**config.mk**
```make
export PLATFORM = ihp-sg13g2
export DESIGN_NAME = pattern_seq_arb
export DESIGN_NICKNAME = d
export VERILOG_FILES = /design/src/rtl/pattern_seq_arb.sv
export SDC_FILE = /design/constraint.sdc
export NUM_CORES = 1
export LEC_CHECK = 0
export BUFFER_PORTS_ARGS = -buffer_cell sg13g2_buf_2
export CAP_MARGIN = 5
export CORE_UTILIZATION = 40
export CTS_CLUSTER_SIZE = 5
export DETAILED_ROUTE_END_ITERATION = 7
export PLACE_DENSITY = 0.67
export SLEW_MARGIN = 20
export SYNTH_ARGS = -nofsm -noshare
export SYNTH_HDL_FRONTEND = slang
export SYNTH_SLANG_ARGS = --single-unit
```
**constraint.sdc**
```tcl
create_clock -name blif_clk_net -period 3.48 [get_ports blif_clk_net]
set_clock_uncertainty 0.1 [all_clocks]
set_input_delay 0.174 -clock blif_clk_net [delete_from_list [all_inputs] [get_ports blif_clk_net]]
set_output_delay 0.174 -clock blif_clk_net [all_outputs]
set_load 0.01 [all_outputs]
```
**src/rtl/pattern_seq_arb.sv**
```systemverilog
// Two-requester round-robin front end for a shared fixed-latency pattern block.
// One transaction is in flight at a time: accept, wait LAT cycles, capture, then a response handshake.
module pattern_seq_arb #(
  parameter int VEC_W = 11,
  parameter int RES_W = 8,
  parameter int LAT   = 2
) (
  input  logic             blif_clk_net,
  input  logic             blif_reset_net,
  input  logic             req0_valid,
  input  logic [VEC_W-1:0] req0_vec,
  input  logic             req1_valid,
  input  logic [VEC_W-1:0] req1_vec,
  output logic             req0_ready,
  output logic             req1_ready,
  output logic [VEC_W-1:0] pat_in,
  input  logic [RES_W-1:0] pat_out,
  output logic             rsp_valid,
  input  logic             rsp_ready,
  output logic             rsp_id,
  output logic [RES_W-1:0] rsp_data,
  output logic             busy,
  output logic [15:0]      done_cnt
);

  typedef enum logic [1:0] {
    IDLE = 2'd0,
    WAIT = 2'd1,
    RESP = 2'd2
  } state_t;

  localparam logic [3:0] LAT_L = 4'(LAT);

  state_t     state;
  state_t     state_nx;
  logic [3:0] cnt;
  logic       last_grant;
  logic       grant0;
  logic       grant1;
  logic       accept;
  logic       capture;
  logic       complete;

  always_ff @(posedge blif_clk_net or negedge blif_reset_net) begin
    if (!blif_reset_net) state <= IDLE;
    else                 state <= state_nx;
  end

  // last_grant == 1 means requester 1 won most recently, so requester 0 wins the next tie.
  always_comb begin
    grant0   = 1'b0;
    grant1   = 1'b0;
    capture  = 1'b0;
    complete = 1'b0;
    state_nx = state;
    unique case (state)
      IDLE: begin
        grant0 = req0_valid & (~req1_valid | last_grant);
        grant1 = req1_valid & (~req0_valid | ~last_grant);
        if (grant0 | grant1) state_nx = WAIT;
      end
      WAIT: begin
        capture = (cnt == 4'd1);
        if (capture) state_nx = RESP;
      end
      RESP: begin
        complete = rsp_ready;
        if (complete) state_nx = IDLE;
      end
      default: state_nx = IDLE;
    endcase
  end

  assign accept     = grant0 | grant1;
  assign req0_ready = grant0;
  assign req1_ready = grant1;
  assign busy       = (state != IDLE);

  always_ff @(posedge blif_clk_net or negedge blif_reset_net) begin
    if (!blif_reset_net) begin
      pat_in     <= '0;
      rsp_valid  <= 1'b0;
      rsp_id     <= 1'b0;
      rsp_data   <= '0;
      done_cnt   <= '0;
      cnt        <= '0;
      last_grant <= 1'b1;
    end else if (accept) begin
      pat_in     <= grant1 ? req1_vec : req0_vec;
      rsp_id     <= grant1;
      last_grant <= grant1;
      cnt        <= LAT_L;
    end else if (state == WAIT) begin
      cnt <= cnt - 4'd1;
      if (capture) begin
        rsp_data  <= pat_out;
        rsp_valid <= 1'b1;
      end
    end else if (complete) begin
      rsp_valid <= 1'b0;
      done_cnt  <= done_cnt + 16'd1;
    end
  end

endmodule

```
# [Word level (Yosys, flattened, before mapping)]
# Index checks and enable logic that the tools add are counted.
[word_totals] reg_bits=44 mem_count=0 rom_bits=0 ram_bits=0 latchBits=0
[op_classes] reduce_logical=8 n_div=0 order_cmp=0 n_mux=14 add_sub_neg=2 n_shift=0 bitwise_logic=11 n_eq_ne=7 n_mul=0
[op_table] operator="adder 16 x 1 -> 16 bit (second input constant)" n=1
[op_table] operator="AND reduction 3 bit" n=4
[op_table] operator="2-to-1 mux 11 bit" n=1
[op_table] operator="2-to-1 mux 4 bit" n=2
[op_table] operator="!= test 2 bit (second input constant)" n=4
[op_table] operator="2-to-1 mux 1 bit" n=7
[op_table] operator="2-to-1 mux 2 bit" n=3
[op_table] operator="case mux 2 bit (3 select lines)" n=1
[op_table] operator="nonzero test 2 bit" n=3
[op_table] operator="inverter 1 bit" n=5
[op_table] operator="equality test 4 x 1 -> 1 bit (second input constant)" n=1
[op_table] operator="OR 1 bit" n=4
[op_table] operator="subtractor 4 x 1 -> 4 bit (second input constant)" n=1
[op_table] operator="bitwise AND 1 bit" n=2
[op_table] operator="equality test 2 x 1 -> 1 bit (second input constant)" n=1
[op_table] operator="equality test 2 bit (second input constant)" n=1
[op_table] operator="zero test 2 bit" n=1

# [Longest topological paths before layout]
# Gate-level depths: netlist of run 1.
[logic_depth] depth_word=7 mapped_depth=6 depth_no_buf=4

# [Least setup slack after synthesis of run 1]
# Ideal clock, no wire load.
[synth_path] path_kind="register to register" from="register state[0]" to="register done_cnt[11]" required_time_ns=3.257 arrival_ns=0.926 path_buffers=1 path_slack_ns=2.330 synth_period_minus_slack_ns=1.150 stages_incl_launch_ff=6 path_cell_list="dfrbpq_1 > nand3b_1 > nor4_2 > buf_8 > nand4_1 > xnor2_1"
[synth_via] elab_chain_cells=5 elab_cells_between_ends=10 cone_classes="eq/ne: 2; mux: 3; bitwise: 3; reduce/logical: 2"
[synth_rtl] element="start, declared" line="34" text="state_t state;"
[synth_rtl] element="start signal, assigned" line="46" text="else state <= state_nx;"
[synth_rtl] element="zero test 2 bit" line="56" text="unique case (state)"
[synth_rtl] element="2-to-1 mux 1 bit" line="56"
[synth_rtl] element="OR 1 bit" line="74" text="assign accept = grant0 | grant1;"
[synth_rtl] element="inverter 1 bit (no source line)"
[synth_rtl] element="AND reduction 3 bit (no source line) (*)"
[synth_rtl] element="end signal, assigned" line="101" text="done_cnt <= done_cnt + 16'd1;"
[synth_rtl] element="end, declared" line="23" text="output logic [15:0] done_cnt"
# Mark *: on every way between the ends. The rest lies on a longest branch, timed or not.
# A chain may end at the register's enable or synchronous reset.

# [Worst setup path after layout of run 1]
[layout_path] from="input rsp_ready" to="register done_cnt[11]"
[layout_via] elab_chain_cells=2
[layout_rtl] element="start, declared" line="19" text="input logic rsp_ready,"
[layout_rtl] element="2-to-1 mux 1 bit" line="56"
[layout_rtl] element="AND reduction 3 bit (no source line)"
# Every way passes these cells.

==> results of run 1 <==
[sequential cells by signal (all words and copies together), names as in the netlist]
| register | flops |
|---|---|
| cnt | 4 |
| done_cnt | 16 |
| last_grant | 1 |
| pat_in | 11 |
| rsp_data | 8 |
| rsp_id | 1 |
| rsp_valid | 1 |
| state | 2 |
[placed cells by master (no fill, tap or decap), types with 2 or more instances in the layout]
master and count:
buf_1 11, buf_4 9, and2_1 2, a21o_1 2, mux2_1 26, nand2b_1 5
nor2_1 4, a22oi_1 2, and3_1 3, nand2_1 9, dfrbpq_1 44, nor3_1 4
buf_2 74, xnor2_1 15, xor2_1 4, o21ai_1 6, inv_1 12, nand4_1 4
nand3_1 8
[Yosys cell counts, drive strengths merged]
cell / n
dfrbpq: 44
mux2: 26
xnor2: 15
nand2: 9
inv: 8
nand3: 8
o21ai: 6
buf: 5
nand2b: 5
nand4: 4
nor2: 4
nor3: 4
xor2: 4
and3: 3
a21o: 2
a22oi: 2
and2: 2
nor4: 2
nand3b: 1
[logic make-up after synthesis]
kind of cell | after synthesis | share of synthesized area (%)
simple gates | 42 | 11.2
compound gates | 10 | 2.90
xor+xnor | 19 | 7.88
mux | 26 | 13.5
flops | 44 | 61.6
buf+inv | 13 | 2.95
[metrics by stage]
step                      hold WS [ns]  cell area (µm²)  setup slack [ns]
after floorplan                  0.155             3500              2.33
after global placement           0.171             4190              2.08
after CTS                      0.00271             4350              2.07
after detailed placement         0.182             4190              2.05
after global routing           0.00513             4360              1.83
final                           0.0206             4360              1.93
[area by class of cell]
| cell class | count | share of cell area [%] |
|---|---|---|
| timing repair buffer | 86 | 17.6 |
| clock buffer | 9 | 3.00 |
| sequential | 44 | 49.4 |
| multi-input combinational | 97 | 28.5 |
| clock inverter | 4 | 0.499 |
| inverter | 8 | 0.998 |
[per-layer routing]
layer / up-vias / track usage [%]
Metal3: 0 / 9.58
Metal4: 0 / 0
Metal5: - / 0
Metal1: 753 / -
Metal2: 577 / 12.6
[path summary, 6_finish.rpt]
check                                          from                        to  slack (ns)
max                                       rsp_ready  done_cnt[11]$_DFFE_PN0P_        1.93
min                                     req1_vec[7]     pat_in[7]$_DFFE_PN0P_        0.02
max reg2reg                    state[1]$_DFFE_PN0P_  done_cnt[11]$_DFFE_PN0P_        2.08
min reg2reg                done_cnt[15]$_DFFE_PN0P_  done_cnt[15]$_DFFE_PN0P_        0.19
max in group asynchronous            blif_reset_net   done_cnt[8]$_DFFE_PN0P_        2.33
min in group asynchronous            blif_reset_net    pat_in[10]$_DFFE_PN0P_        0.03
[worst register-to-register path, delay by kind of cell (launching register included)]
kind,cells,stage delay [ns]
flip-flops,1,0.21
XOR/XNOR,1,0.11
AND/OR/NAND/NOR,3,0.66
buffers and inverters,1,0.20
[power by group through the flow]
stage	combinational, mW	clock [mW]	sequential, mW
2_1_floorplan	0.212	0	1.01
3_3_place_gp	0.399	0	0.994
3_5_place_dp	0.404	0	0.993
4_1_cts	0.402	0.212	0.988
5_1_grt	0.440	0.230	1.00
6_report	0.400	0.205	0.983
==> results.cfg, run 1 <==
[power_and_ir_drop]
switching_share_pct = 21.8
p_total_mw = 1.59
combinationalPowerShare_pct = 25.2
p_switching_mw = 0.346
peakVddDrop_uv = 3740
pwr-share-seq_pct = 61.9
pwr-share-clk_pct = 12.9
power_density_nw_per_um2 = 364
leakagePower_nw = 282
internal_power_mw = 1.24

[logic_synthesis]
synth_area_leader_cell = dfrbpq_1
synth.avg_cell_area_um2 = 22.7
synth.area.top_cells = dfrbpq_1 62%, mux2_1 13%, xnor2_1 6.2%
synth_area_um2 = 3500
ys_seq_area_share_pct = 61.6
yosysWarningCount = 1
synthCells = 154
syn_nets = 189
netlist.area_leader.share_pct = 61.6
synth-seq-cells = 44
ys_types = 22

[global_route]
grt_start_max_net_pins = 9
gr-total-overflow = 0
grt_use_total_pct = 5.46
grt_pass1_vias = 1450
grt_antenna_before_repair = 0
grt_pass1_wl_um = 9630

[cells_and_area]
multi_input_area_um2 = 1240
fin_cells = 248
final_core_util_pct = 51.6
syn_to_final_growth_pct = 24.6
nFillCells = 475
regArea_um2 = 2160
layout-drive-gt1-share_pct = 33.9
fin_nets = 281
diodes = 0

[critical_path]
cp_top_family = simple AND/OR/NAND/NOR gates
cp_num_buf_inv = 3
crit_path_start_kind = input pin
path_cells = dlygate4sd3_1 -> buf_2 -> nand3b_1 -> nor4_2 -> buf_1 -> nand4_1 -> xnor2_1
critPathMaxStageDelay_ns = 0.35
cp-end-kind = flop
cp_slowest_cell = dlygate4sd3_1
crit_type = input pin to flop
arrival_ns = 1.56
path_depth = 7
crit_path_max_fanout = 7
required_ns = 3.49
reg2reg_depth = 5

[sta]
worst_slew_pin_slew_ns = 0.281
drv_slew = 0
setup_viol = 0
fmax_mhz = 644
setup-tns-final_ns = 0
rsz0062_at_grt = no
drv_fanout = 0
maxSlewHeadroom_pct = 88.8
layout_min_cycle_time_ns = 1.55
hold_viol_final = 0
period_share_pct = 44.6

[place]
place_hpwl_um = 5020
place.gp.congestion = 0.593
dp.cells = 234
portBuffers = 74

[drt]
wl_metal2_um = 3030
first_pass_iters = 3
via_per_inst = 5.36
post_drt_wl_per_cell_um = 24.9
highest_layer = Metal3
drc = 0
routed-wl-metal3_um = 3140
routed_wirelength_um = 6170
vias = 1330
drtAntennaViolNets = 0
metal4_length_um = 0
first_iter_violations = 61

[clock_network]
cts_hold_buf = 0
cts_tree = done
cts_inserted_buffers = 9
cts_buffer_depth = 2
cts_setup_buffers = 0
clk_latency_ns = 0.23
cts_max_level = 3
clk_pin_slew_worst_paths_ns = 0.04
cts_root_buf = buf_4
cts_sinks = 44
postCtsResizedCells = 0

[die]
initial_core_util_pct = 41.5
num_rows = 24
die_h_um = 129
tap-cell-count = 0
num_io_pins = 75
core_area_um2 = 8450
dieArea_um2 = 16500
die_x_um = 129

[run_status]
status = completed

[hold_path]
min_path_cells = 3
hold_path.class = input pin to flop

[run]
maxCapViolCount = 0
Power figures use the tool's default switching activity.
==> inputs of run 2 (changes only) <==
- PLACE_DENSITY: 0.67 -> 0.69
- clock period: 3.48 -> 1.3 ns (I/O delays scaled with it)
==> run 2 against run 1 <==
  * Global-route usage grew 0.21 points
  * Via count grew 6.5%
  * Clock power grew to 2.7 times the previous value
  * Register-to-register slack lost 2.0 ns
  * Combinational power grew to 2.8 times the previous value
  * Final area grew 6.3%
  * Setup slack lost 1.9 ns
  * Critical path type unchanged
==> results.cfg, run 2 (same netlist as run 1, synthesis figures left out) <==
[clock_network]
cts_root_buf = buf_4
cts_tree = done
cts_sinks = 44
cts_inserted_buffers = 9
cts_max_level = 3
cts_buffer_depth = 2
clk_pin_slew_worst_paths_ns = 0.04
clk_latency_ns = 0.22

[drt]
drc = 0
drtAntennaViolNets = 0
first_pass_iters = 4
routed-wl-metal3_um = 3260
routed_wirelength_um = 6600
first_iter_violations = 52
via_per_inst = 5.25
metal4_length_um = 8
vias = 1417
post_drt_wl_per_cell_um = 24.4
wl_metal2_um = 3330

[power_and_ir_drop]
pwr-share-clk_pct = 12.8
pwr-share-seq_pct = 61.3
p_switching_mw = 0.927
internal_power_mw = 3.36
p_total_mw = 4.29
switching_share_pct = 21.6
leakagePower_nw = 267
peakVddDrop_uv = 11400
power_density_nw_per_um2 = 925
combinationalPowerShare_pct = 25.9

[die]
dieArea_um2 = 16500
num_io_pins = 75
die_h_um = 129
num_rows = 24
core_area_um2 = 8450
initial_core_util_pct = 41.5
die_x_um = 129
tap-cell-count = 0

[critical_path]
crit_type = input pin to flop
crit_end = done_cnt[11]$_DFFE_PN0P_
crit_path_max_fanout = 6
required_ns = 1.31
r2r_end = done_cnt[11]$_DFFE_PN0P_
crit_path_start_kind = input pin
path_depth = 7
reg2reg_depth = 5
crit_start = rsp_ready
arrival_ns = 1.25
r2r_slack_ns = 0.10
path_cells = dlygate4sd3_1 -> buf_2 -> nand3b_1 -> nor4_2 -> buf_1 -> nand4_1 -> xnor2_1
cp_slowest_cell = dlygate4sd3_1
cp-end-kind = flop
cp_top_family = buffers and inverters
cp_num_buf_inv = 3
r2r-start = state[0]$_DFFE_PN0P_
critPathMaxStageDelay_ns = 0.35

[cells_and_area]
diodes = 0
final_cell_mix = 75 x buf_2, 44 x dfrbpq_1, 26 x mux2_1
fin_nets = 303
syn_to_final_growth_pct = 32.4
mostFrequentLayoutCell = buf_2
final_core_util_pct = 54.9
layout-drive-gt1-share_pct = 31.9
top_regs = done_cnt (16), pat_in (11), rsp_data (8)
stdcell_area_um2 = 4640
largest-register = done_cnt
largest_reg_flops = 16
fin_cells = 270
nFillCells = 470

[place]
place.gp.congestion = 0.590
place_hpwl_um = 5170
portBuffers = 74
dp.cells = 243
dpl_cell_area_um2 = 4260

[sta]
drv_fanout = 0
layout_min_cycle_time_ns = 1.25
period_share_pct = 95.8
hold_viol_final = 0
maxSlewHeadroom_pct = 90.3
setup-tns-final_ns = 0
worst_slew_pin_slew_ns = 0.244
setup_viol = 0
fmax_mhz = 803
rsz0062_at_grt = no
drv_slew = 0

[global_route]
grt_pass1_vias = 1556
grt_antenna_before_repair = 0
gr-total-overflow = 0
grt_pass1_wl_um = 9990
grt_use_total_pct = 5.67
grt_start_max_net_pins = 9

[run]
maxCapViolCount = 0

[hold_path]
hold_path.class = input pin to flop

[run_status]
status = completed
run 2: cell count changes in the layout (fill, tap and decap cells not counted):
cell	change
buf_1	+9
buf_2	+1
dlygate4sd3_1	+12
nor2_1	-1
nor2_2	+1
run 2: how the worst min path moves through the flow:
stage / from / cells past startpoint / slack [ns] / end
2_1_floorplan: rsp_ready / 1 / 0.05 / state[1]$_DFFE_PN0P_
3_3_place_gp: rsp_ready / 2 / 0.14 / state[1]$_DFFE_PN0P_
3_5_place_dp: rsp_ready / 2 / 0.13 / state[1]$_DFFE_PN0P_
4_1_cts: req0_vec[0] / 3 / 0.01 / pat_in[0]$_DFFE_PN0P_
5_1_grt: req0_vec[4] / 3 / 0.0005 / pat_in[4]$_DFFE_PN0P_
6_report: req0_vec[8] / 3 / 0.02 / pat_in[8]$_DFFE_PN0P_
run 2: routing by layer:
metal / vias up / global-route usage, % / part of all wire [%]
Metal3: 6 / 10.1 / 49
Metal1: 792 / - / -
Metal5: - / 0 / 0
Metal4: 0 / 0 / 0.12
Metal2: 619 / 12.8 / 50
run 2: metrics by stage:
| step | hold WS, ns | setup slack [ns] |
|---|---|---|
| 4_1_cts | 0.0112 | 0.0471 |
| 5_1_grt | 0.000539 | 0.00184 |
| 2_1_floorplan | 0.0460 | 0.150 |
| 3_3_place_gp | 0.141 | 0.158 |
| 6_report | 0.0208 | 0.0548 |
| 3_5_place_dp | 0.132 | 0.102 |
run 2: timing repair:
item	4_1_cts	5_1_grt
endpoints found under the setup margin	0	4
gates resized for setup	0	1
setup buffers	0	1
hold buffers	13	0
hold endpoints to repair	11	0
run 2: power groups by stage:
stage,Combinational [mW],Clock [mW],Sequential (mW)
after floorplan,0.568,0,2.69
after global placement,1.09,0,2.66
after detailed placement,1.10,0,2.66
after CTS,1.12,0.568,2.64
after global routing,1.22,0.614,2.68
final,1.11,0.547,2.63
run 2: cell type report:
type                    instances  area [µm²]  area share (%)
repair buffers                108        1040            22.4
flip-flops and latches         44        2160            46.5
clock buffers                   9         131            2.82
multi-input cells              97        1250            26.9
clock inverters                 4        21.8           0.470
inverters                       8        43.5           0.939
run 2: worst register-to-register path: cells and delay by family (launching register included):
kind,cells,stage delay [ns]
buffers and inverters,1,0.16
DFF,1,0.21
xor gates and xnor gates,1,0.11
and+or+nand+nor,3,0.51
==> inputs of run 3 (changes only) <==
- CORE_ASPECT_RATIO: not set -> 1.4
- PLACE_DENSITY: 0.69 -> 0.77
==> run 3 against run 2 <==
  * Global-route usage rose by 0.12 points
  * Final cell count shrank 0.37%
  * Sequential cell count is the same
  * Sequential power barely moved
  * Die area increased by 0.56%
  * Clock power is essentially flat
  * Combinational power about the same
  * Hold slack lost 0.0031 ns
  * Largest cell class unchanged
  * Largest power group unchanged
==> results.cfg, run 3 (same netlist as run 1, synthesis figures left out) <==
[sta]
setup-tns-final_ns = 0
maxSlewHeadroom_pct = 90.1
period_share_pct = 97.0
hold_viol_final = 0
fmax_mhz = 793
layout_min_cycle_time_ns = 1.26
setup_viol = 0
rsz0062_at_grt = no
worst_slew_pin_slew_ns = 0.247
drv_slew = 0
drv_fanout = 0

[cells_and_area]
largest_reg_flops = 16
nFillCells = 450
fin_cells = 269
largest-register = done_cnt
mostFrequentLayoutCell = buf_2
fin_nets = 302
layout-drive-gt1-share_pct = 33.8
top_regs = done_cnt (16), pat_in (11), rsp_data (8)
final_cell_mix = 81 x buf_2, 44 x dfrbpq_1, 26 x mux2_1
diodes = 0
syn_to_final_growth_pct = 32.6

[clock_network]
cts_inserted_buffers = 9
cts_setup_buffers = 0
cts_hold_buf = 14
cts_max_level = 3
clk_latency_ns = 0.23
cts_buffer_depth = 2
cts_tree = done
postCtsResizedCells = 0
cts_root_buf = buf_4
cts_sinks = 44
clk_pin_slew_worst_paths_ns = 0.04

[drt]
via_per_inst = 5.17
first_iter_violations = 41
first_pass_iters = 4
metal4_length_um = 12
drtAntennaViolNets = 0
routed_wirelength_um = 6810
post_drt_wl_per_cell_um = 25.3
highest_layer = Metal4
routed-wl-metal3_um = 3010
vias = 1391
wl_metal2_um = 3790
drc = 0

[power_and_ir_drop]
peakVddDrop_uv = 5850
power_density_nw_per_um2 = 923
p_switching_mw = 0.932
switching_share_pct = 21.7
combinationalPowerShare_pct = 25.9
internal_power_mw = 3.35
pwr-share-seq_pct = 61.4
pwr-share-clk_pct = 12.7
leakagePower_nw = 261
p_total_mw = 4.29

[die]
core_area_um2 = 8330
dieArea_um2 = 16600
num_rows = 28
num_io_pins = 75
die_x_um = 114
die_h_um = 146
tap-cell-count = 0
initial_core_util_pct = 42.0

[place]
place.gp.congestion = 0.552
dp.cells = 242
place_hpwl_um = 5320
portBuffers = 74

[global_route]
grt_antenna_before_repair = 0
gr-total-overflow = 0
grt_pass1_vias = 1572
grt_start_max_net_pins = 9
grt_use_total_pct = 5.79
grt_pass1_wl_um = 10500

[critical_path]
cp_slowest_cell = dlygate4sd3_1
critPathMaxStageDelay_ns = 0.35
cp-end-kind = flop
crit_path_start_kind = input pin
arrival_ns = 1.26
path_cells = dlygate4sd3_1 -> buf_2 -> nand3b_1 -> buf_1 -> nor3_1 -> and3_1 -> xor2_1
required_ns = 1.30
crit_type = input pin to flop
crit_path_max_fanout = 4

[run]
maxCapViolCount = 0

[hold_path]
hold_path.class = input pin to flop

[run_status]
status = completed
[run 3: cell types whose count changed in the layout (fill, tap and decap cells not counted)]
cell           change
nor2_2             -1
dlygate4sd3_1      +1
buf_1              -8
nor2_1             +1
buf_2              +6
[run 3: layout make-up]
class / count / area, µm² / share of cell area, %
clock inverters: 4 / 21.8 / 0.469
clock buffers: 9 / 131 / 2.81
flip-flops and latches: 44 / 2160 / 46.4
inverters: 8 / 43.5 / 0.938
repair buffers: 107 / 1050 / 22.6
multi-input cells: 97 / 1240 / 26.8
[run 3: through the flow]
step           utilization [%]  instance area (µm²)  hold slack, ns  setup slack, ns
4_1_cts                   55.7                 4640         0.00820           0.0535
6_report                  55.7                 4640          0.0176           0.0396
3_5_place_dp              51.2                 4260           0.141            0.131
5_1_grt                   55.7                 4640         0.00321          0.00979
2_1_floorplan                -                 3500          0.0460            0.150
3_3_place_gp              51.2                 4260           0.129            0.147
[run 3: path summary, 6_finish.rpt]
path	from	to	slack, ns	depth (start not counted)
max in group asynchronous	blif_reset_net	cnt[1]$_DFFE_PN0P_	0.38	4
min reg2reg	done_cnt[15]$_DFFE_PN0P_	done_cnt[15]$_DFFE_PN0P_	0.19	1
min in group asynchronous	blif_reset_net	done_cnt[15]$_DFFE_PN0P_	0.35	2
min	req0_vec[1]	pat_in[1]$_DFFE_PN0P_	0.02	3
max reg2reg	state[0]$_DFFE_PN0P_	done_cnt[4]$_DFFE_PN0P_	0.10	5
max	rsp_ready	done_cnt[4]$_DFFE_PN0P_	0.04	7
[run 3: critical path: cells and delay by family]
family	cells	cell delay, ns
buffers and inverters	3	0.56
AND/OR/NAND/NOR	3	0.53
XOR/XNOR	1	0.10
[run 3: power by group through the flow]
stage               combinational [mW]  clock, mW  sequential, mW
floorplan                        0.568          0            2.69
global placement                  1.08          0            2.64
detailed placement                1.11          0            2.65
CTS                               1.14      0.557            2.64
global route                      1.22      0.605            2.68
finish                            1.11      0.545            2.63
[run 3: metal layers]
| layer | global-route usage (%) | vias to the layer above |
|---|---|---|
| Metal3 | 9.35 | 4 |
| Metal5 | 0 | - |
| Metal1 | - | 795 |
| Metal2 | 14.2 | 592 |
| Metal4 | 0 | 0 |
